$ cat config.mk
export PLATFORM = asap7
export DESIGN_NAME = psum_accumulator_flat
export DESIGN_NICKNAME = d
export VERILOG_FILES = /design/src/rtl/psum_accumulator_if.sv /design/src/rtl/psum_accumulator.sv /design/src/flat_wrapper.sv
export SDC_FILE = /design/constraint.sdc
export NUM_CORES = 1
export LEC_CHECK = 0
export BUFFER_PORTS_ARGS = -buffer_cell BUFx2_ASAP7_75t_R
export CORE_MARGIN = 1
export CORE_UTILIZATION = 60
export CORNER = WC
export CTS_CLUSTER_DIAMETER = 10
export DETAILED_ROUTE_END_ITERATION = 12
export GPL_ROUTABILITY_DRIVEN = 0
export HOLD_SLACK_MARGIN = 5.0
export PLACE_DENSITY = 0.8
export RECOVER_POWER = 100
export REMOVE_ABC_BUFFERS = 1
export SYNTH_ARGS = -nofsm -noshare
export SYNTH_HDL_FRONTEND = slang
export SYNTH_SLANG_ARGS = --single-unit
$ cat constraint.sdc
# times in ps, capacitances in fF
create_clock -name clk -period 1540 [get_ports clk]
set_input_delay 77 -clock clk [delete_from_list [all_inputs] [get_ports clk]]
set_output_delay 77 -clock clk [all_outputs]
set_load 1 [all_outputs]
$ cat src/rtl/psum_accumulator_if.sv
// psum_if: partial-sum strobes from the PE FSM and the result FIFO valid/ready handshake
interface psum_if #(
    parameter int PSUM_W = 16,
    parameter int ACC_W  = 24
);
    logic                     p_valid, last_ch, end_conv;
    logic signed [PSUM_W-1:0] p_data;
    logic                     out_valid, out_ready, out_last;
    logic signed [ACC_W-1:0]  out_data;
    logic [1:0]               out_co;
    modport master (output p_valid, p_data, last_ch, end_conv, out_ready,
                    input  out_valid, out_data, out_co, out_last);
    modport slave  (input  p_valid, p_data, last_ch, end_conv, out_ready,
                    output out_valid, out_data, out_co, out_last);
endinterface

$ cat src/rtl/psum_accumulator.sv
// psum_accumulator: per-output-channel signed partial-sum accumulation with saturation,
// optional ReLU and a small result FIFO drained over valid/ready.
module psum_accumulator #(
    parameter int PSUM_W     = 16,
    parameter int ACC_W      = 24,
    parameter int FIFO_DEPTH = 4
) (
    input  logic       clk,
    input  logic       rst_n,
    input  logic [1:0] cfg_co_i,
    input  logic       relu_en_i,
    output logic       busy_o,
    output logic       done_o,
    output logic       err_o,
    psum_if.slave      bus
);
    localparam int AW = $clog2(FIFO_DEPTH);
    localparam int EW = ACC_W + 3;
    localparam logic signed [ACC_W-1:0] MAX = {1'b0, {(ACC_W-1){1'b1}}};
    localparam logic signed [ACC_W-1:0] MIN = ~MAX;
    typedef enum logic [1:0] {IDLE, ACCUM, DRAIN} state_t;
    state_t                  state_q, state_d;
    logic signed [ACC_W-1:0] acc_q [4];
    logic signed [ACC_W-1:0] acc_d [4];
    logic [1:0]              co_q, co_d, cfg_q, cfg_d, cfg_eff;
    logic                    relu_q, relu_d, relu_eff, err_q, err_d, done_q, done_d;
    logic [EW-1:0]           mem_q [FIFO_DEPTH];
    logic [EW-1:0]           head;
    logic [AW:0]             wr_q, rd_q;
    logic signed [PSUM_W-1:0] pd;
    logic signed [ACC_W:0]   wide;
    logic signed [ACC_W-1:0] sum, result;
    logic                    beat, full, empty, pop, push_req, push;
    assign pd       = bus.p_data;
    // The first beat of a run uses the live config, since latching happens on that same edge
    assign cfg_eff  = (state_q == IDLE) ? cfg_co_i : cfg_q;
    assign relu_eff = (state_q == IDLE) ? relu_en_i : relu_q;
    assign beat     = bus.p_valid && state_q != DRAIN;
    assign wide     = (ACC_W+1)'(acc_q[co_q]) + (ACC_W+1)'(pd);
    assign sum      = (wide[ACC_W] != wide[ACC_W-1]) ? (wide[ACC_W] ? MIN : MAX) : wide[ACC_W-1:0];
    assign result   = (relu_eff && sum[ACC_W-1]) ? '0 : sum;
    assign empty    = wr_q == rd_q;
    assign full     = wr_q[AW] != rd_q[AW] && wr_q[AW-1:0] == rd_q[AW-1:0];
    assign pop      = !empty && bus.out_ready;
    assign push_req = beat && bus.last_ch;
    assign push     = push_req && (!full || pop);
    always_comb begin
        acc_d   = acc_q;
        co_d    = co_q;
        cfg_d   = cfg_q;
        relu_d  = relu_q;
        err_d   = err_q;
        done_d  = 1'b0;
        state_d = (state_q == IDLE)  ? (bus.end_conv ? DRAIN : bus.p_valid ? ACCUM : IDLE) :
                  (state_q == ACCUM) ? (bus.end_conv ? DRAIN : ACCUM) :
                                       (empty ? IDLE : DRAIN);
        if (state_q == IDLE && bus.p_valid) begin
            cfg_d  = cfg_co_i;
            relu_d = relu_en_i;
            err_d  = 1'b0;
        end
        if (beat) begin
            acc_d[co_q] = bus.last_ch ? '0 : sum;
            co_d        = (co_q == cfg_eff) ? 2'd0 : co_q + 2'd1;
        end
        if ((push_req && !push) || (state_q == DRAIN && bus.p_valid))
            err_d = 1'b1;
        if (state_q == DRAIN && empty) begin
            acc_d  = '{default: '0};
            co_d   = 2'd0;
            done_d = 1'b1;
        end
    end
    always_ff @(posedge clk or negedge rst_n) begin
        if (!rst_n) begin
            state_q <= IDLE;
            acc_q   <= '{default: '0};
            co_q    <= '0;
            cfg_q   <= '0;
            relu_q  <= 1'b0;
            err_q   <= 1'b0;
            done_q  <= 1'b0;
            wr_q    <= '0;
            rd_q    <= '0;
        end else begin
            state_q <= state_d;
            acc_q   <= acc_d;
            co_q    <= co_d;
            cfg_q   <= cfg_d;
            relu_q  <= relu_d;
            err_q   <= err_d;
            done_q  <= done_d;
            wr_q    <= wr_q + (AW+1)'(push);
            rd_q    <= rd_q + (AW+1)'(pop);
        end
    end
    always_ff @(posedge clk) begin
        if (push)
            mem_q[wr_q[AW-1:0]] <= {result, co_q, co_q == cfg_eff};
    end
    // Head fields are forced to zero while empty so reset and idle outputs read as 0
    assign head          = mem_q[rd_q[AW-1:0]];
    assign bus.out_valid = !empty;
    assign bus.out_data  = empty ? '0 : head[EW-1:3];
    assign bus.out_co    = empty ? '0 : head[2:1];
    assign bus.out_last  = !empty && head[0];
    assign busy_o        = state_q != IDLE;
    assign done_o        = done_q;
    assign err_o         = err_q;
endmodule
$ cat src/flat_wrapper.sv
// flat-port wrapper written by rule: the top's interface ports become plain ports
module psum_accumulator_flat 
#(
    parameter int PSUM_W     = 16,
    parameter int ACC_W      = 24,
    parameter int FIFO_DEPTH = 4
)
  (clk, rst_n, cfg_co_i, relu_en_i, busy_o, done_o, err_o, bus_p_valid, bus_p_data, bus_last_ch, bus_end_conv, bus_out_ready, bus_out_valid, bus_out_data, bus_out_co, bus_out_last);
  psum_if #(.PSUM_W(PSUM_W), .ACC_W(ACC_W)) bus_i ();
  input  logic clk;
  input  logic rst_n;
  input  logic [1:0] cfg_co_i;
  input  logic relu_en_i;
  output logic busy_o;
  output logic done_o;
  output logic err_o;
  input wire logic [$bits(bus_i.p_valid)-1:0] bus_p_valid;
  input wire logic [$bits(bus_i.p_data)-1:0] bus_p_data;
  input wire logic [$bits(bus_i.last_ch)-1:0] bus_last_ch;
  input wire logic [$bits(bus_i.end_conv)-1:0] bus_end_conv;
  input wire logic [$bits(bus_i.out_ready)-1:0] bus_out_ready;
  output wire logic [$bits(bus_i.out_valid)-1:0] bus_out_valid;
  output wire logic [$bits(bus_i.out_data)-1:0] bus_out_data;
  output wire logic [$bits(bus_i.out_co)-1:0] bus_out_co;
  output wire logic [$bits(bus_i.out_last)-1:0] bus_out_last;
  assign bus_i.p_valid = bus_p_valid;
  assign bus_i.p_data = bus_p_data;
  assign bus_i.last_ch = bus_last_ch;
  assign bus_i.end_conv = bus_end_conv;
  assign bus_i.out_ready = bus_out_ready;
  assign bus_out_valid = bus_i.out_valid;
  assign bus_out_data = bus_i.out_data;
  assign bus_out_co = bus_i.out_co;
  assign bus_out_last = bus_i.out_last;
  psum_accumulator #(.PSUM_W(PSUM_W), .ACC_W(ACC_W), .FIFO_DEPTH(FIFO_DEPTH)) u_core (.clk(clk), .rst_n(rst_n), .cfg_co_i(cfg_co_i), .relu_en_i(relu_en_i), .busy_o(busy_o), .done_o(done_o), .err_o(err_o), .bus(bus_i));
endmodule
==> flow_results.org <==
** Clocking
- The number of setup buffers added after CTS is 0.
- No sink is reached through more buffers than the 3 on the longest clock path.
- The cell sitting at the root of the clock tree is a BUFx4_ASAP7_75t_R.
- The tree built by TritonCTS fans out to between 200 and 250 sinks.
- Counting the buffers created by CTS gives 28.
- Clock latency on the worst-skew pair, taken at its later pin, is between 150 and 200 ps.
- Clock tree from TritonCTS :: built
- Clock-pin slew was measured on the worst setup and hold paths at roughly 25 ps.
- CTS built an H-tree with a depth of 1.
- Post-CTS Hold Fix Bufs :: 15

** Global route
- In the global route stage, overall resource usage came out at 12.42%.
- Pin count of the biggest net entering global routing :: 60
- Via count of the first global-routing pass :: 12,480
- Sum of overflow across all layers after global routing :: 0
- The first global-routing pass estimated 6.585 mm of wire.

** Floorplanning
- From bottom edge to top edge, the die measures 20.15 um.
- Total Die Area :: slightly above 400 um^2
- Core Region :: 322.4 um^2
- Pin placement for this block handled 56 I/O pins.
- Once the floorplan was initialized, standard cells occupied 61.34% of the core.
- After floorplanning, the core was divided into 66 placement rows.
- From left edge to right edge, the die measures 20.15 um.

** Drt
- In the final routing, the length of wire on M2 measures 1.494 mm.
- In the routed layout, each cell is associated on average with a via count of roughly 8.2.
- Detailed-route wire length per cell :: 2.417 um
- Final WL :: 4.283 mm
- For this block, the initial DRC count from the detailed router was 374.
- Detailed routing inserted a total of 14,470 vias.
- Length of routed M3 wiring :: 2.158 mm
- In the routed design, unresolved DRC markers number 0.
- Detail Route Antenna Nets :: 0
- First-pass iteration count of the detailed router :: 4
- M4 Routed Length :: 545 um

** Synthesis
- Leading post-synthesis cells by cell area :: DFFASRHQNx1_ASAP7_75t_R 21%, DFFHQNx1_ASAP7_75t_R 16%, NAND2x1_ASAP7_75t_R 6.4%
- Of all flip-flops after synthesis, the portion carrying an async set or reset was 50.68%.
- Share of the yosys chip area belonging to registers :: 37.21%
- Average size of a mapped cell :: 0.1297 um^2
- Cell taking the most area after synthesis :: DFFASRHQNx1_ASAP7_75t_R
- Instance count of the mapped netlist :: 1,525
- For this run, the number of Yosys warnings is 1.
- Count of unique library cells instantiated by Yosys :: 47
- Most used flip-flop cell after synthesis :: DFFASRHQNx1_ASAP7_75t_R
- In this run the cell area of the synthesized design comes to 197.7 um^2.
- Post-synthesis sequential element count :: approximately 220
- Top-area cell type share of the netlist area :: roughly a fifth

** Final layout
- Filler cells :: 1,753
- Inserted Diodes :: 0
- Compared with the post-synthesis result, the final layout area differs by 6.142%.
- Of the cells placed in the final design, the portion with a size suffix greater than 1 is between 30% and 40%.
- Final-stage net count :: approximately 1,600

** Critical path
- In this design, the stage delay of the slowest critical-path cell is 215 ps.
- Among the stages of the critical path, the cell type that occurs most often is AO21x1_ASAP7_75t_R.
- STA classifies the critical path startpoint as a flip-flop.
- At the worst endpoint, the required time is between 1500 and 2000 ps.
- The critical path is of the reg -> reg type.
- Slowest library cell on the worst path :: FAx1_ASAP7_75t_R
- The critical path goes through INVx1 -> AO21x1 -> OA22x2 -> AND5x1 -> AND3x1 -> OA21x2 -> AO21x1 -> AO21x1 -> AND4x1 -> AOI21x1 -> FAx1 -> BUFx2 -> NAND2x1 -> AND2x2 -> OAI21x1 -> AND2x2 -> AO32x1.
- For the worst setup path, the data arrival time is roughly 1500 ps.
- STA classifies the critical path endpoint as a flip-flop.
- Largest fanout on the critical path :: 17

** Placement
- Detailed placement ended at an HPWL of approximately 3 mm.
- Number of buffers inserted by port buffering :: 55
- Place WS :: 242.1 ps

** Outcome
- The checks that failed: max-slew violations.
- Run status :: complete, but fails checks

** STA
- After layout, the worst setup slack is 186.1 ps.
- For this run, the top clock speed supported by timing is between 700 and 800 MHz.
- Normalized max-slew margin :: -26.25%
- Unrepaired setup endpoints after global routing :: false
- For the pin with the worst max-slew slack, the measured transition is 404.0 ps.
- Setup-violating endpoint count in the final report :: 0
- For the final database, setup skew stands at 13.13 ps.
- The worst path uses just under 90% of the clock period.
- Hold Violations, Final :: 0
- Final number of max-transition violations :: 113
- Time the worst path needs with I/O delays and setup :: 1354 ps

** Worst hold path
- Type of the tightest min-delay check :: in -> reg

** Run
- Max-cap violations in this run came to 0.
## cell families after synthesis
family	Yosys count	synth area share, %
other	1	0.02212
xor gates and xnor gates	35	2.839
AOI/OAI and AO/OA	502	28.97
adders and majority gates	11	0.8037
DFF	219	37.21
buffers and inverters	286	8.922
and+or+nand+nor	471	21.24
## through the flow
stage	cells	utilization, %	hold WS [ps]	setup TNS (ps)	instance area [um^2]
after floorplan	1491	-	48.75	-35848	191.1
after global placement	1704	62.39	83.39	0	201.1
after detailed placement	1704	62.39	83.85	0	201.1
after CTS	1770	65.13	5.398	0	210.0
after global routing	1772	65.11	5.299	0	209.9
final	1772	65.11	15.54	0	209.9
## final cells by class
cell class	instances	area, um^2	share of cell area, %
clock buffer	47	7.042	3.355
clock inverter	4	0.5978	0.2848
inverter	142	6.226	2.966
multi-input combinational	1019	106.5	50.73
sequential	219	73.57	35.05
tap	132	3.849	1.834
tie	111	4.855	2.313
timing repair buffer	98	7.275	3.466
## Yosys cell counts (2+ instances only)
cell                     count
NAND2x1_ASAP7_75t_R        144
INVx1_ASAP7_75t_R          141
BUFx2_ASAP7_75t_R          128
AO21x1_ASAP7_75t_R         122
DFFASRHQNx1_ASAP7_75t_R    111
DFFHQNx1_ASAP7_75t_R       108
OA211x2_ASAP7_75t_R        101
NOR2x1_ASAP7_75t_R          83
OA21x2_ASAP7_75t_R          80
AND2x2_ASAP7_75t_R          72
OR3x1_ASAP7_75t_R           70
OAI21x1_ASAP7_75t_R         63
AO32x1_ASAP7_75t_R          42
OR2x2_ASAP7_75t_R           39
XNOR2x2_ASAP7_75t_R         32
AND3x1_ASAP7_75t_R          28
OAI22x1_ASAP7_75t_R         25
AO22x1_ASAP7_75t_R          18
AND4x1_ASAP7_75t_R          15
AOI21x1_ASAP7_75t_R         14
BUFx3_ASAP7_75t_R           10
OA31x2_ASAP7_75t_R          10
OR4x1_ASAP7_75t_R           10
MAJx2_ASAP7_75t_R            9
AND5x1_ASAP7_75t_R           5
AO211x2_ASAP7_75t_R          4
AOI211x1_ASAP7_75t_R         4
AOI22x1_ASAP7_75t_R          4
OA22x2_ASAP7_75t_R           4
AO21x2_ASAP7_75t_R           3
BUFx12f_ASAP7_75t_R          3
XOR2x2_ASAP7_75t_R           3
AO31x2_ASAP7_75t_R           2
AOI221x1_ASAP7_75t_R         2
BUFx6f_ASAP7_75t_R           2
FAx1_ASAP7_75t_R             2
NOR3x1_ASAP7_75t_R           2
## sequential cells by signal (all words and copies together) (netlist names)
register        cells
u_core.done_o       1
u_core.relu_q       1
u_core.co_q         2
u_core.err_o        1
u_core.cfg_q        2
u_core.wr_q         3
u_core.state_q      2
u_core.acc_q       96
u_core.mem_q      108
u_core.rd_q         3
## placed cells by master (no fill, tap or decap), types with 80 or more instances in the layout
| master | n |
|---|---|
| DFFASRHQNx1_ASAP7_75t_R | 111 |
| DFFHQNx1_ASAP7_75t_R | 108 |
| TIEHIx1_ASAP7_75t_R | 111 |
| INVx1_ASAP7_75t_R | 141 |
| OA211x2_ASAP7_75t_R | 101 |
| NOR2x1_ASAP7_75t_R | 83 |
| AO21x1_ASAP7_75t_R | 123 |
| BUFx2_ASAP7_75t_R | 99 |
| OA21x2_ASAP7_75t_R | 80 |
| NAND2x1_ASAP7_75t_R | 144 |
## path summary, 6_finish.rpt
check | start | end | slack (ps) | cells past startpoint
worst max-delay path | u_core.co_q[0] | u_core.acc_q[44] | 186 | 17
worst min-delay path | relu_en_i | u_core.relu_q | 16 | 4
worst max register to register | u_core.co_q[0] | u_core.acc_q[44] | 186 | 17
worst min register to register | u_core.acc_q[13] | u_core.acc_q[13] | 84 | 1
max in group asynchronous | rst_n | u_core.wr_q[2] | 1327 | 5
min in group asynchronous | rst_n | u_core.acc_q[12] | 99 | 5
## worst max-delay path, delay by kind of cell, from the launching register on
kind | cells | cell delay [ps]
and+or+nand+nor | 6 | 358
DFF | 1 | 173
AOI/OAI and AO/OA | 8 | 340
buffers and inverters | 2 | 249
adders and majority gates | 1 | 215
## layer usage
metal  vias to the layer above  part of all wire, %  track usage [%]
M6                           0                    0                0
M1                        5331                    -                -
M4                          83                   13            2.523
M3                        1032                   50            26.28
M5                           0                  2.0            1.834
M7                           -                    0                0
M2                        8021                   35            29.62
Power is left out: the tool's default activity adds up to more than one toggle a clock period on the data nets, which glitch-free logic cannot reach.
